<file path="src/rtl/memory_8x32_pkg.sv">
// Shared widths and FSM state encoding for the 8x32 SRAM controller.
package memory_8x32_pkg;

   localparam int unsigned ADDR_W = 3;
   localparam int unsigned DATA_W = 32;
   localparam int unsigned DEPTH  = 8;

   typedef enum logic [2:0] {
      IDLE,
      WR,
      RD_ADDR,
      RD_DATA,
      RSP,
      CLR
   } ctrl_state_e;

endpackage

</file>
<file path="src/rtl/memory_8x32_ctrl_if.sv">
// Client-side request, response and bulk-clear channels of the 8x32 SRAM controller.
interface memory_8x32_ctrl_if
   import memory_8x32_pkg::*;
();

   logic              req_valid;
   logic              req_ready;
   logic              req_write;
   logic [ADDR_W-1:0] req_addr;
   logic [DATA_W-1:0] req_wdata;
   logic              clr_start;
   logic [DATA_W-1:0] clr_data;
   logic              clr_busy;
   logic              rsp_valid;
   logic              rsp_ready;
   logic [DATA_W-1:0] rsp_data;

   modport master (
      output req_valid, req_write, req_addr, req_wdata, clr_start, clr_data, rsp_ready,
      input  req_ready, clr_busy, rsp_valid, rsp_data
   );

   modport slave (
      input  req_valid, req_write, req_addr, req_wdata, clr_start, clr_data, rsp_ready,
      output req_ready, clr_busy, rsp_valid, rsp_data
   );

endinterface

</file>
<file path="src/rtl/memory_8x32_ctrl.sv">
// Sole driver of the memory_8x32 SRAM pins: serialises client reads/writes and
// performs a bulk fill of every location on request.
module memory_8x32_ctrl
   import memory_8x32_pkg::*;
(
   input  logic               clk,
   input  logic               reset,
   memory_8x32_ctrl_if.slave  bus,
   output logic [ADDR_W-1:0]  mem_address,
   output logic               mem_write_enable,
   output logic [DATA_W-1:0]  mem_write_data,
   input  logic [DATA_W-1:0]  mem_read_data
);

   localparam logic [ADDR_W-1:0] LAST_ADDR = ADDR_W'(DEPTH - 1);

   ctrl_state_e       state_q, state_d;
   logic [ADDR_W-1:0] cnt_q, cnt_d;
   logic [ADDR_W-1:0] addr_q, addr_d;
   logic              we_q, we_d;
   logic [DATA_W-1:0] wdata_q, wdata_d;
   logic              rsp_valid_q, rsp_valid_d;
   logic [DATA_W-1:0] rsp_data_q, rsp_data_d;
   logic              busy_q, busy_d;

   // A clear request in the same cycle masks the request channel.
   assign bus.req_ready = (state_q == IDLE) && !bus.clr_start;

   assign mem_address      = addr_q;
   assign mem_write_enable = we_q;
   assign mem_write_data   = wdata_q;
   assign bus.rsp_valid    = rsp_valid_q;
   assign bus.rsp_data     = rsp_data_q;
   assign bus.clr_busy     = busy_q;

   // State and output registers; the SRAM is not reset so an in-flight write still lands.
   always_ff @(posedge clk) begin
      if (reset) begin
         state_q     <= IDLE;
         cnt_q       <= '0;
         addr_q      <= '0;
         we_q        <= 1'b0;
         wdata_q     <= '0;
         rsp_valid_q <= 1'b0;
         rsp_data_q  <= '0;
         busy_q      <= 1'b0;
      end else begin
         state_q     <= state_d;
         cnt_q       <= cnt_d;
         addr_q      <= addr_d;
         we_q        <= we_d;
         wdata_q     <= wdata_d;
         rsp_valid_q <= rsp_valid_d;
         rsp_data_q  <= rsp_data_d;
         busy_q      <= busy_d;
      end
   end

   // Next-state and next-output logic; write enable drops unless a state re-asserts it.
   always_comb begin
      state_d     = state_q;
      cnt_d       = cnt_q;
      addr_d      = addr_q;
      we_d        = 1'b0;
      wdata_d     = wdata_q;
      rsp_valid_d = rsp_valid_q;
      rsp_data_d  = rsp_data_q;
      busy_d      = 1'b0;

      case (state_q)
         IDLE: begin
            if (bus.clr_start) begin
               state_d = CLR;
               cnt_d   = '0;
               addr_d  = '0;
               we_d    = 1'b1;
               wdata_d = bus.clr_data;
               busy_d  = 1'b1;
            end else if (bus.req_valid) begin
               addr_d = bus.req_addr;
               if (bus.req_write) begin
                  state_d = WR;
                  wdata_d = bus.req_wdata;
                  we_d    = 1'b1;
               end else begin
                  state_d = RD_ADDR;
               end
            end
         end
         WR:      state_d = IDLE;
         RD_ADDR: state_d = RD_DATA;
         RD_DATA: begin
            rsp_data_d  = mem_read_data;
            rsp_valid_d = 1'b1;
            state_d     = RSP;
         end
         RSP: begin
            if (bus.rsp_ready) begin
               rsp_valid_d = 1'b0;
               state_d     = IDLE;
            end
         end
         CLR: begin
            // Stop after the last location so the counter never wraps.
            if (cnt_q == LAST_ADDR) begin
               state_d = IDLE;
            end else begin
               cnt_d  = ADDR_W'(cnt_q + 1'b1);
               addr_d = ADDR_W'(cnt_q + 1'b1);
               we_d   = 1'b1;
               busy_d = 1'b1;
            end
         end
         default: state_d = IDLE;
      endcase
   end

endmodule

</file>
<file path="src/flat_wrapper.sv">
// flat-port wrapper written by rule: the top's interface ports become plain ports
module memory_8x32_ctrl_flat import memory_8x32_pkg::*;
  (clk, reset, mem_address, mem_write_enable, mem_write_data, mem_read_data, bus_req_valid, bus_req_write, bus_req_addr, bus_req_wdata, bus_clr_start, bus_clr_data, bus_rsp_ready, bus_req_ready, bus_clr_busy, bus_rsp_valid, bus_rsp_data);
  memory_8x32_ctrl_if bus_i ();
  input  logic clk;
  input  logic reset;
  output logic [ADDR_W-1:0] mem_address;
  output logic mem_write_enable;
  output logic [DATA_W-1:0] mem_write_data;
  input  logic [DATA_W-1:0] mem_read_data;
  input wire logic [$bits(bus_i.req_valid)-1:0] bus_req_valid;
  input wire logic [$bits(bus_i.req_write)-1:0] bus_req_write;
  input wire logic [$bits(bus_i.req_addr)-1:0] bus_req_addr;
  input wire logic [$bits(bus_i.req_wdata)-1:0] bus_req_wdata;
  input wire logic [$bits(bus_i.clr_start)-1:0] bus_clr_start;
  input wire logic [$bits(bus_i.clr_data)-1:0] bus_clr_data;
  input wire logic [$bits(bus_i.rsp_ready)-1:0] bus_rsp_ready;
  output wire logic [$bits(bus_i.req_ready)-1:0] bus_req_ready;
  output wire logic [$bits(bus_i.clr_busy)-1:0] bus_clr_busy;
  output wire logic [$bits(bus_i.rsp_valid)-1:0] bus_rsp_valid;
  output wire logic [$bits(bus_i.rsp_data)-1:0] bus_rsp_data;
  assign bus_i.req_valid = bus_req_valid;
  assign bus_i.req_write = bus_req_write;
  assign bus_i.req_addr = bus_req_addr;
  assign bus_i.req_wdata = bus_req_wdata;
  assign bus_i.clr_start = bus_clr_start;
  assign bus_i.clr_data = bus_clr_data;
  assign bus_i.rsp_ready = bus_rsp_ready;
  assign bus_req_ready = bus_i.req_ready;
  assign bus_clr_busy = bus_i.clr_busy;
  assign bus_rsp_valid = bus_i.rsp_valid;
  assign bus_rsp_data = bus_i.rsp_data;
  memory_8x32_ctrl u_core (.clk(clk), .reset(reset), .bus(bus_i), .mem_address(mem_address), .mem_write_enable(mem_write_enable), .mem_write_data(mem_write_data), .mem_read_data(mem_read_data));
endmodule
</file>
<file path="config.mk">
export PLATFORM = ihp-sg13g2
export DESIGN_NAME = memory_8x32_ctrl_flat
export DESIGN_NICKNAME = d
export VERILOG_FILES = /design/src/rtl/memory_8x32_pkg.sv /design/src/rtl/memory_8x32_ctrl_if.sv /design/src/rtl/memory_8x32_ctrl.sv /design/src/flat_wrapper.sv
export SDC_FILE = /design/constraint.sdc
export NUM_CORES = 1
export LEC_CHECK = 0
export BUFFER_PORTS_ARGS = -buffer_cell sg13g2_buf_2
export CAP_MARGIN = 20
export CORE_MARGIN = 20
export CORE_UTILIZATION = 35
export DETAILED_ROUTE_END_ITERATION = 10
export HOLD_SLACK_MARGIN = 0.06
export SYNTH_ARGS = -nofsm -noshare
export SYNTH_HDL_FRONTEND = slang
export SYNTH_SLANG_ARGS = --single-unit
</file>
<file path="constraint.sdc">
create_clock -name clk -period 1.5 [get_ports clk]
set_clock_uncertainty 0.15 [all_clocks]
set_input_delay 0 -clock clk [delete_from_list [all_inputs] [get_ports clk]]
set_output_delay 0 -clock clk [all_outputs]
set_load 0.005 [all_outputs]
</file>
==> results.py <==
metrics = {
    "global_route": {
        "antenna_found_initial": 0,
        "first_global_vias": 4273,
        "grt_max_degree": 17,
        "gr-total-overflow": 0,
        "gr-usage-all-layers": 0.0785,
        "grt_pass1_wl_um": 29600,
    },
    "worst_setup_path": {
        "start_kind": "flip-flop",
        "cp-endpoint": "u_core.state_q[1]$_SDFFE_PP0P_",
        "startpoint": "u_core.state_q[2]$_SDFFE_PP0P_",
        "critPathArrivalTime_ps": 1440,
        "r2r-end": "u_core.state_q[1]$_SDFFE_PP0P_",
        "path_max_fanout": 6,
        "crit_type": "reg2reg",
        "required_ps": 1520,
        "reg2regPathDepth": 6,
        "ff2ff_setup_slack_ps": 80,
        "r2r_start": "u_core.state_q[2]$_SDFFE_PP0P_",
        "critPathCaptureType": "flip-flop",
    },
    "floorplanning": {
        "fp.dieW_um": 182,
        "io_pins": 176,
        "initial_core_util": 0.365,
        "core_area_sq_um": 19300,
        "dieArea_sq_um": 33000,
        "die_height_um": 182,
        "fp-row-count": 36,
        "taps": 0,
    },
    "clocking": {
        "cts_max_level": 4,
        "clk_path_buf_depth": 2,
        "clkSlewWorstSetupHoldPaths_ps": 30,
        "clock_sinks": 76,
        "tritoncts": "done",
        "insertion_delay_ps": 290,
        "cts_root_buffer": "buf_8",
        "cts_buffers": 17,
    },
    "logic_synthesis": {
        "synth_cell_types": 26,
        "yosys_register_bits": 76,
        "netlist_instances": 400,
        "yosysSeqAreaShare": 0.529,
        "synthesis.area_sq_um": 7040,
        "ys_warn_count": 1,
        "syn_area_per_cell_sq_um": 17.6,
    },
    "sta": {
        "drv_fanout": 1,
        "finalSetupViolations": 0,
        "final-hold-violation-count": 0,
        "fin_crit_sh": 0.948,
        "timing_max_transition_violations_final": 0,
        "min_period_ps": 1420,
        "rsz0062_at_grt": "no",
        "worst_pin_slew_ps": 245,
        "layout_setup_ws_ps": 78.0,
        "fmax_mhz": 703,
        "setup_tns_ps": 0,
        "max_slew_margin": 0.902,
    },
    "detailed_routing": {
        "vias": 3874,
        "routedWlPerCell_um": 24.4,
        "drt_iter0_drc": 126,
        "dr_wl_metal3_um": 8650,
        "dr_wl_metal4_um": 194,
        "drtAntennaViolNets": 0,
        "routed_via_density": 4.90,
        "dr.pass1.iters": 4,
        "wl_um": 19300,
        "metal2Wirelength_um": 10400,
        "drc": 0,
    },
    "layout": {
        "nNetsFinal": 893,
        "n_antenna_cell": 0,
        "syn_to_final_growth_pct": 66.9,
        "stdcell_count": 790,
        "design_area_sq_um": 11700,
        "layout-drive-gt1-share": 0.295,
    },
    "status": {
        "status": "finished with violations",
        "violations": "max-fanout violations",
    },
    "place": {
        "hpwlAfterDp_um": 14000,
        "place_congestion": 0.599,
        "dpl_worst_slack_ps": 98.1,
        "place_inst": 661,
        "place_area_sq_um": 9180,
        "portBuffers": 175,
    },
    "flow_run": {
        "max-cap-violations": 0,
    },
    "power_and_ir_drop": {
        "p_total_mw": 6.50,
        "vdd_ir_drop_max_uv": 21300,
        "cellLeakagePower_nw": 580,
        "pwr_density_cell_nw_per_um2": 554,
    },
    "worst_hold_path": {
        "hold_start": "bus_clr_start",
        "whs_path_depth": 5,
        "hp-class": "in2reg",
    },
}
-- synth_stat cells --
master / number / area, sq um
nand3b_1: 4 / 50.8
or2_1: 2 / 18.1
nand2_1: 68 / 494
nor3_1: 11 / 99.8
or3_1: 3 / 38.1
buf_8: 4 / 94.3
a21oi_1: 37 / 336
xnor2_1: 1 / 14.5
nor3_2: 31 / 506
a22oi_1: 2 / 21.7
and2_1: 4 / 36.3
nand2b_1: 3 / 27.2
dfrbpq_1: 76 / 3720
nor2_1: 75 / 544
nand3_1: 2 / 18.1
tiehi: 1 / 7.26
xor2_1: 1 / 14.5
a221oi_1: 7 / 102
mux2_1: 32 / 581
buf_1: 17 / 123
a21o_1: 1 / 12.7
nor2b_1: 3 / 27.2
buf_4: 4 / 58.1
o21ai_1: 1 / 9.07
inv_1: 3 / 16.3
buf_2: 7 / 63.5
-- state kept, by name, indices dropped and copies added (netlist names) --
register and flops:
u_core.bus.rsp_data 32, u_core.mem_write_data 32, u_core.cnt_q 3, u_core.mem_address 3
u_core.state_q 3, u_core.bus.clr_busy 1, u_core.bus.rsp_valid 1, u_core.mem_write_enable 1
-- per-layer routing --
metal / up-vias / GRT usage / share of wire
Metal2: 1737 / 0.195 / 0.54
Metal5: - / 0 / 0
Metal1: 2093 / - / -
Metal3: 44 / 0.126 / 0.45
Metal4: 0 / 0.00108 / 0.010
-- cell usage in the layout, fill, tap and decap left out, drive strengths merged --
cell type / Yosys / routed
a21o: 1 / 1
a21oi: 37 / 37
a221oi: 7 / 7
a22oi: 2 / 2
and2: 4 / 4
buf: 32 / 236
dfrbpq: 76 / 76
dlygate4sd3: 0 / 107
inv: 3 / 7
mux2: 32 / 32
nand2: 68 / 68
nand2b: 3 / 3
nand3: 2 / 2
nand3b: 4 / 4
nor2: 75 / 75
nor2b: 3 / 3
nor3: 42 / 42
o21ai: 1 / 1
or2: 2 / 2
or3: 3 / 3
tiehi: 1 / 76
xnor2: 1 / 1
xor2: 1 / 1
-- metrics by stage --
step	utilization	hold slack, ps
after global placement	0.477	20.5
final	0.610	100
after detailed placement	0.477	22.6
after global routing	0.610	98.2
after floorplan	-	-44.2
after CTS	0.607	83.0
-- critical path, cell delays in order, from the launching register on --
cell and delay (ps):
dfrbpq_1 230, buf_8 110, or3_1 80, a21oi_1 90
nand3b_1 120, a221oi_1 130, dlygate4sd3_1 390
-- power by group --
part / switching, mW / internal [mW] / total (mW)
Clock: 0.671 / 1.60 / 2.27
Sequential: 0.0792 / 3.04 / 3.12
Combinational: 0.505 / 0.608 / 1.11
-- cells by family (layout without fill, tap and decap cells) --
logic type / count (synthesis) / after routing / share of synthesized area
and+or+nand+nor: 206 / 206 / 0.264
xor gates and xnor gates: 2 / 2 / 0.00413
buffers and inverters: 35 / 350 / 0.0505
AOI/OAI and AO/OA: 48 / 48 / 0.0683
muxes: 32 / 32 / 0.0825
DFF: 76 / 76 / 0.529
other: 1 / 76 / 0.00103
-- worst min-delay path by stage --
| stage | to | slack, ps |
|---|---|---|
| after floorplan | u_core.bus.rsp_data[0]$_SDFFE_PP0P_ | -40 |
| after global placement | u_core.bus.rsp_data[2]$_SDFFE_PP0P_ | 20 |
| after detailed placement | u_core.bus.rsp_data[2]$_SDFFE_PP0P_ | 20 |
| after CTS | u_core.bus.rsp_data[25]$_SDFFE_PP0P_ | 80 |
| after global routing | u_core.bus.rsp_data[23]$_SDFFE_PP0P_ | 100 |
| final | u_core.mem_address[2]$_SDFFE_PP0P_ | 100 |
-- final cells by class --
type	count	area, sq um
clock buffers	17	749
clock inverters	4	21.8
fillers	959	7520
inverters	3	16.3
multi-input cells	288	2950
flip-flops and latches	76	3720
tie cells	76	552
repair buffers	326	3730
-- repair_timing --
| item | in CTS | in global routing |
|---|---|---|
| endpoints found under the setup margin | 0 | 10 |
| endpoints found under the hold margin | 76 | 0 |
| hold buffers | 107 | 0 |
| gates resized for setup | 0 | 4 |
| setup buffers | 0 | 1 |
No activity file was read; power rests on OpenSTA's default activity.
